$ cat src/rtl/bus_dma.sv
// Purpose: bus-master DMA that copies `length` 32-bit words from src_addr.. to dst_addr.. over a shared bus.
// Latency: 1 (REQ) + 3 per word (RD/CAP/WR) + 1 (DONE) cycles after an accepted start when grant is held.
// Backpressure: M_grant low freezes the sequencer in place; the bus is held from REQ through the last write.
//
// Ports:
//   clk, reset                   : single clock, synchronous active-high reset
//   start, src_addr, dst_addr,
//   length                       : copy request, sampled only while idle
//   M_grant, M_din               : arbiter grant and read data from the bus
//   M_req, M_wr, M_address,
//   M_dout                       : registered bus request, direction, address and write data
//   busy, done                   : registered status; done is a one-cycle completion pulse
module bus_dma (
    input  logic        clk,
    input  logic        reset,
    input  logic        start,
    input  logic [7:0]  src_addr,
    input  logic [7:0]  dst_addr,
    input  logic [7:0]  length,
    input  logic        M_grant,
    input  logic [31:0] M_din,
    output logic        M_req,
    output logic        M_wr,
    output logic [7:0]  M_address,
    output logic [31:0] M_dout,
    output logic        busy,
    output logic        done
);

    typedef enum logic [2:0] {
        IDLE = 3'd0,
        REQ  = 3'd1,
        RD   = 3'd2,
        CAP  = 3'd3,
        WR   = 3'd4,
        DONE = 3'd5
    } state_t;

    state_t      state;
    state_t      state_nxt;

    logic [7:0]  src_q;
    logic [7:0]  dst_q;
    logic [7:0]  cnt_q;
    logic [31:0] data_q;

    logic [7:0]  src_nxt;
    logic [7:0]  dst_nxt;
    logic [7:0]  cnt_nxt;
    logic [31:0] data_nxt;

    logic        req_nxt;
    logic        wr_nxt;
    logic [7:0]  addr_nxt;
    logic [31:0] dout_nxt;
    logic        busy_nxt;
    logic        done_nxt;

    // A word is written only on a cycle where the registered write strobe is
    // already on the bus and the arbiter grants it. After a grant gap M_wr is
    // re-raised first, so the resumed write is a full, visible bus cycle.
    logic        wr_commit;
    assign wr_commit = (state == WR) && M_grant && M_wr;

    // State register
    always_ff @(posedge clk) begin
        if (reset) begin
            state <= IDLE;
        end else begin
            state <= state_nxt;
        end
    end

    // Next-state logic
    always_comb begin
        state_nxt = state;
        case (state)
            IDLE: begin
                if (start) begin
                    state_nxt = (length == 8'd0) ? DONE : REQ;
                end
            end
            REQ:  if (M_grant) state_nxt = RD;
            RD:   if (M_grant) state_nxt = CAP;
            CAP:  if (M_grant) state_nxt = WR;
            WR: begin
                if (wr_commit) begin
                    state_nxt = (cnt_q == 8'd1) ? DONE : RD;
                end
            end
            DONE:    state_nxt = IDLE;
            default: state_nxt = IDLE;
        endcase
    end

    // Output / datapath logic: everything is computed for the next state so
    // the bus outputs can be registered with no combinational path to ports.
    always_comb begin
        src_nxt  = src_q;
        dst_nxt  = dst_q;
        cnt_nxt  = cnt_q;
        data_nxt = data_q;

        if (state == IDLE && start && length != 8'd0) begin
            src_nxt = src_addr;
            dst_nxt = dst_addr;
            cnt_nxt = length;
        end
        if (state == CAP && M_grant) begin
            data_nxt = M_din;
        end
        if (wr_commit) begin
            src_nxt = src_q + 8'd1;
            dst_nxt = dst_q + 8'd1;
            cnt_nxt = cnt_q - 8'd1;
        end

        req_nxt  = (state_nxt == REQ) || (state_nxt == RD) ||
                   (state_nxt == CAP) || (state_nxt == WR);
        busy_nxt = req_nxt;
        done_nxt = (state_nxt == DONE);
        // Grant is the best predictor of whether the next cycle may write.
        wr_nxt   = (state_nxt == WR) && M_grant;

        case (state_nxt)
            RD, CAP: addr_nxt = src_nxt;
            WR:      addr_nxt = dst_nxt;
            default: addr_nxt = 8'd0;
        endcase
        dout_nxt = (state_nxt == WR) ? data_nxt : 32'd0;
    end

    // Datapath and output registers
    always_ff @(posedge clk) begin
        if (reset) begin
            src_q     <= 8'd0;
            dst_q     <= 8'd0;
            cnt_q     <= 8'd0;
            data_q    <= 32'd0;
            M_req     <= 1'b0;
            M_wr      <= 1'b0;
            M_address <= 8'd0;
            M_dout    <= 32'd0;
            busy      <= 1'b0;
            done      <= 1'b0;
        end else begin
            src_q     <= src_nxt;
            dst_q     <= dst_nxt;
            cnt_q     <= cnt_nxt;
            data_q    <= data_nxt;
            M_req     <= req_nxt;
            M_wr      <= wr_nxt;
            M_address <= addr_nxt;
            M_dout    <= dout_nxt;
            busy      <= busy_nxt;
            done      <= done_nxt;
        end
    end

endmodule
$ cat config.mk
export PLATFORM = asap7
export DESIGN_NAME = bus_dma
export DESIGN_NICKNAME = d
export VERILOG_FILES = /design/src/rtl/bus_dma.sv
export SDC_FILE = /design/constraint.sdc
export NUM_CORES = 1
export LEC_CHECK = 0
export BUFFER_PORTS_ARGS = -buffer_cell BUFx2_ASAP7_75t_R
export CORE_MARGIN = 0.5
export CORE_UTILIZATION = 59
export CORNER = BC
export CTS_BUF_LIST = BUFx8_ASAP7_75t_R BUFx16f_ASAP7_75t_R
export DETAILED_ROUTE_END_ITERATION = 8
export GPL_TIMING_DRIVEN = 0
export PLACE_DENSITY = 0.91
export SLEW_MARGIN = 20
export SYNTH_ARGS = -nofsm -noshare
export SYNTH_HDL_FRONTEND = slang
export SYNTH_SLANG_ARGS = --single-unit
$ cat constraint.sdc
# times in ps, capacitances in fF
create_clock -name clk -period 440 [get_ports clk]
set_input_delay 44 -clock clk [delete_from_list [all_inputs] [get_ports clk]]
set_output_delay 44 -clock clk [all_outputs]
set_load 5 [all_outputs]
# Word-level counts from Yosys, hierarchy flattened
# Index checks and enable logic that the tools add are counted.
[totals]
reg_bits = 102
in_bits = 60
mem_count = 0
rom_bits = 0
latch_bits = 0
ramBits = 0
[classes]
bitwise_logic = 1
n_reduce_logical = 15
mux = 16
n_mul = 0
div = 0
eq_ne = 10
shifts = 0
addsub = 3
order_cmp = 0
[op_table]
columns = ["operator", "count"]
rows = [
  ["$mux W8", 6],
  ["$mux W32", 1],
  ["$mux W3", 7],
  ["$add A8 B1 Y8 const B", 2],
  ["$pmux W8 S2", 1],
  ["$pmux W3 S5", 1],
  ["$eq A3 B2 Y1 const B", 4],
  ["$eq A3 B3 Y1 const B", 3],
  ["$eq A8 B1 Y1 const B", 1],
  ["$logic_not A8 Y1", 1],
  ["$reduce_bool A8 Y1", 1],
  ["$sub A8 B1 Y8 const B", 1],
  ["$eq A3 B1 Y1 const B", 2],
  ["$logic_and A1 B1 Y1", 6],
  ["$reduce_or A2 Y1", 2],
  ["$logic_not A3 Y1", 1],
  ["$logic_or A1 B1 Y1", 3],
  ["$reduce_bool A2 Y1", 1],
  ["$not A1 Y1", 1],
]

# Depth between registers and ports, before layout
[logic_depth]
word_depth = 9
mapped_depth = 7
mapped_depth_nobuf = 6

# Worst setup path after synthesis
# OpenSTA, ideal clock, no wires.
[synth_path]
path_type = "reg2reg"
start = "reg cnt_q[1]"
end = "reg M_dout[10]"
period_less_slack_ps = 207.2
path_slack_ps = 232.8
path_buffers = 1
t_arrival_ps = 192.2
stages_incl_launch_ff = 7
path_cell_list = "DFFHQNx1 AND4x1 AND5x2 OA21x2 OA21x2 BUFx3 AND2x2"
[synth_between]
elab_chain_len = 7
[synth_lines]
columns = ["element", "line_no", "source"]
rows = [
  ["start, declared", "44", "logic [7:0] cnt_q;"],
  ["start signal, assigned", "149", "cnt_q <= cnt_nxt;"],
  ["$eq A8 B1 Y1", "88", "state_nxt = (cnt_q == 8'd1) ? DONE : RD;"],
  ["$mux W3", "88", ""],
  ["$mux W3", "87", "if (wr_commit) begin"],
  ["$pmux W3 S5", "77", "case (state)"],
  ["$eq A3 B3 Y1", "130", "dout_nxt = (state_nxt == WR) ? data_nxt : 32'd0;"],
  ["$not A1 Y1 (no line)", "n/a", ""],
  ["$reduce_or A2 Y1 (no line)", "n/a", ""],
  ["end signal, assigned", "154", "M_dout <= dout_nxt;"],
  ["end, declared", "25", "output logic [31:0] M_dout,"],
]
# No other way between the ends.
# A chain may end at the register's enable or synchronous reset.

# Final worst setup path
[layout_path]
start = "reg state[1]"
end = "reg M_address[2]"
[layout_between]
elab_chain_len = 8
elab_cells_between_ends = 24
classes_between = "eq/ne (7); mux (11); reduce/logical (6)"
[layout_lines]
columns = ["element", "line_no", "source"]
rows = [
  ["start, declared", "39", "state_t state;"],
  ["start signal, assigned", "70", "state <= state_nxt;"],
  ["$eq A3 B3 Y1", "63, 77", ""],
  ["$logic_and A1 B1 Y1 (2 in a row)", "63", "assign wr_commit = (state == WR) && M_grant && M_wr;"],
  ["$mux W3", "87", ""],
  ["$pmux W3 S5", "77", ""],
  ["$eq A3 B2 Y1", "125", "case (state_nxt)"],
  ["$reduce_or A2 Y1", "125", ""],
  ["$pmux W8 S2 *", "125", ""],
  ["end signal, assigned", "153", "M_address <= addr_nxt;"],
  ["end, declared", "24", "output logic [7:0] M_address,"],
]
# Mark *: on every way between the ends. The rest lies on a longest branch, timed or not.

==> results.sh <==
export IMPL_outcome="finished, final reports clean"
export IMPL_dieArea_um2=128
export IMPL_post_cts_resized=0
export IMPL_combPwrFrac_pct=14.1
export IMPL_min_period_ps=222
export IMPL_grt_pass1_wl_um=1890
export IMPL_tightest_slew_ps=47.1
export IMPL_drive_gt1_share_pct=47.8
export IMPL_yosysTopAreaCell="DFFHQNx1"
export IMPL_setup_ws_ps=218
export IMPL_final_cells=645
export IMPL_synth_top_cell_area_share_pct=47.5
export IMPL_synth_main_ff_cell="DFFHQNx1"
export IMPL_dp_hpwl_um=889
export IMPL_synth_fp_nets=511
export IMPL_cts_clk_slew_worst_paths_ps=15
export IMPL_top_layer="M5"
export IMPL_firstDrtPassIters=4
export IMPL_end_kind="flop"
export IMPL_maxCapViolations=0
export IMPL_worstPathRequired_ps=470
export IMPL_die_width_um=11.3
export IMPL_ys_types=37
export IMPL_avgViaCountPerCell=6.87
export IMPL_drc_errors=0
export IMPL_cts_made_buffers=9
export IMPL_p_per_area_nw_per_um2=9770
export IMPL_finClkSkew_ps=3.62
export IMPL_num_vias=4428
export IMPL_area_growth_pct=19.9
export IMPL_relSlewSlack_pct=85.3
export IMPL_clockRootBuffer="BUFx8"
export IMPL_synth_commonest_cells="DFFHQNx1, INVx1, AND2x2"
export IMPL_fp_row_count=38
export IMPL_dpl_cell_area_um2=72.3
export IMPL_startpoint_type="flop"
export IMPL_fill_cells=488
export IMPL_p_int_uw=535
export IMPL_postCtsSetupRepairBufs=0
export IMPL_syn_inst=451
export IMPL_async_reset_ff_share_pct=0
export IMPL_seq_area_frac_synth_pct=47.5
export IMPL_power_leakage_uw=0.0467
export IMPL_synth_most_common_cell="DFFHQNx1"
export IMPL_dp_cells=629
export IMPL_p_clk_share_pct=33.7
export IMPL_port_buffers=102
export IMPL_grt_max_degree=19
export IMPL_m3_length_um=571
export IMPL_period_share_pct=50.6
export IMPL_nets=624
export IMPL_worstPathArrival_ps=252
export IMPL_syn_avg_cell_area_um2=0.139
export IMPL_core_area_um2=105
export IMPL_m4_length_um=134
export IMPL_finalInstanceArea_um2=75.1
export IMPL_syn_area_um2=62.6
export IMPL_seqCellArea_um2=29.7
export IMPL_p_seq_share_pct=52.1
export IMPL_path_max_fanout=10
export IMPL_first_iter_violations=89
export IMPL_wl_per_cell_um=1.81
export IMPL_grt_ovfl_total=0
export IMPL_maxSlewViolCount=0
export IMPL_r2r_cells=6
export IMPL_yosys_warnings=1
export IMPL_cts_tree="done"
export IMPL_dieHeight_um=11.3
export IMPL_worstSetupPathType="reg -> reg"
export IMPL_ys_ff_latch=102
export IMPL_first_global_vias=4245
export IMPL_p_switching_uw=198
export IMPL_cts_buffer_depth=2
export IMPL_irDropWorstVdd_uv=3910
export IMPL_gp_congestion=0.549
export IMPL_htreeDepth=3
export IMPL_hold_path_class="in -> reg"
export IMPL_ios=104
export IMPL_finalSetupTns_ps=0
export IMPL_fmax_ghz=4.50
export IMPL_hold_viol=0
export IMPL_wl_um=1170
export IMPL_yosys_top_cells_area="DFFHQNx1, OA211x2, AND2x2, NAND2x1, INVx1"
export IMPL_start_util_pct=59.5
export IMPL_multi_input_comb_area_um2=27.6
export IMPL_rsz0062_at_grt="no"
export IMPL_setup_violations=0
export IMPL_post_place_ws_ps=216
export IMPL_holdPathStages=3
export IMPL_wl_m2_um=412
export IMPL_clock_sinks=102
export IMPL_track_usage_pct=11.8
export IMPL_netSwitchingFraction_pct=27.0
export IMPL_antennaDiodeCount=0
export IMPL_clock_latency_ps=43
export IMPL_ctsHoldBuffers=0
export IMPL_ant_nets=0
==> routing by layer <==
| layer | global-route usage (%) | vias to the layer above |
|---|---|---|
| M1 | - | 1754 |
| M2 | 26.2 | 2312 |
| M3 | 23.6 | 299 |
| M4 | 3.46 | 63 |
| M5 | 4.55 | 0 |
| M6 | 0 | 0 |
| M7 | 0 | - |
==> registers in the layout, summed over array words and instances, names as in the netlist <==
register and cells:
cnt_q 8, dst_q 8, state 3, M_address 8, M_dout 32, done 1, M_wr 1, busy 1
src_q 8, data_q 32
==> metrics by stage <==
| stage | utilization, % | power, uW | hold slack [ps] |
|---|---|---|---|
| finish | 71.3 | 734 | 16.8 |
| CTS | 71.3 | 735 | 16.3 |
| global placement | 68.6 | 495 | 45.1 |
| floorplan | - | 472 | 43.6 |
| global route | 71.3 | 749 | 16.2 |
| detailed placement | 68.6 | 497 | 46.2 |
==> final timing paths <==
check | from | end | slack, ps
max | state[1]$_SDFF_PP0_ | M_address[2]$_SDFF_PP0_ | 218
max reg2reg | state[1]$_SDFF_PP0_ | M_address[2]$_SDFF_PP0_ | 218
min reg2reg | cnt_q[4]$_SDFFE_PP0P_ | cnt_q[4]$_SDFFE_PP0P_ | 47
min | length[4] | cnt_q[4]$_SDFFE_PP0P_ | 17
==> power groups by stage <==
stage                     sequential (uW)  clock, uW  combinational (uW)
final                                 383        247                 104
after global routing                  383        258                 108
after CTS                             383        249                 103
after detailed placement              394          0                 103
after global placement                394          0                 101
after floorplan                       393          0                79.1
==> cell usage in the layout, fill, tap and decap left out, types with 3 or more instances in the layout <==
cell type    n
BUFx8       10
INVx1       55
AND2x2      47
OA21x2      14
DFFHQNx1   102
AO221x1      5
OAI22x1     12
OAI21x1      5
OR2x2        7
AO32x1       4
AO21x1       6
BUFx3        9
OR3x1       14
NAND2x1     36
AOI211x1     6
AND3x1      16
NOR2x1       8
AOI22x1      3
OA211x2     40
OR4x1        8
INVx2        3
AOI21x1      7
BUFx2      125
AND4x1       3
==> final cells by class <==
class / instances / share of cell area [%]
Sequential cell: 102 / 39.6
Multi-Input combinational cell: 257 / 36.8
Timing Repair Buffer: 102 / 9.91
Inverter: 59 / 3.54
Buffer: 33 / 3.48
Tap cell: 76 / 2.95
Clock buffer: 10 / 2.33
Clock inverter: 6 / 1.40
==> worst max-delay path: stages, from the launching register on <==
cell and delay (ps):
DFFHQNx1 56, INVx2 14, OR5x1 47, BUFx6f 23, AND2x4 23, AO221x1 31, OAI22x1 12
==> logic make-up after synthesis <==
logic type	synth area share, %
AND/OR/NAND/NOR	22.2
AO/OA/AOI/OAI	21.6
flip-flops	47.5
buffers and inverters	8.41
XOR/XNOR	0.256
Note: power is estimated with default switching activity, not from simulation.
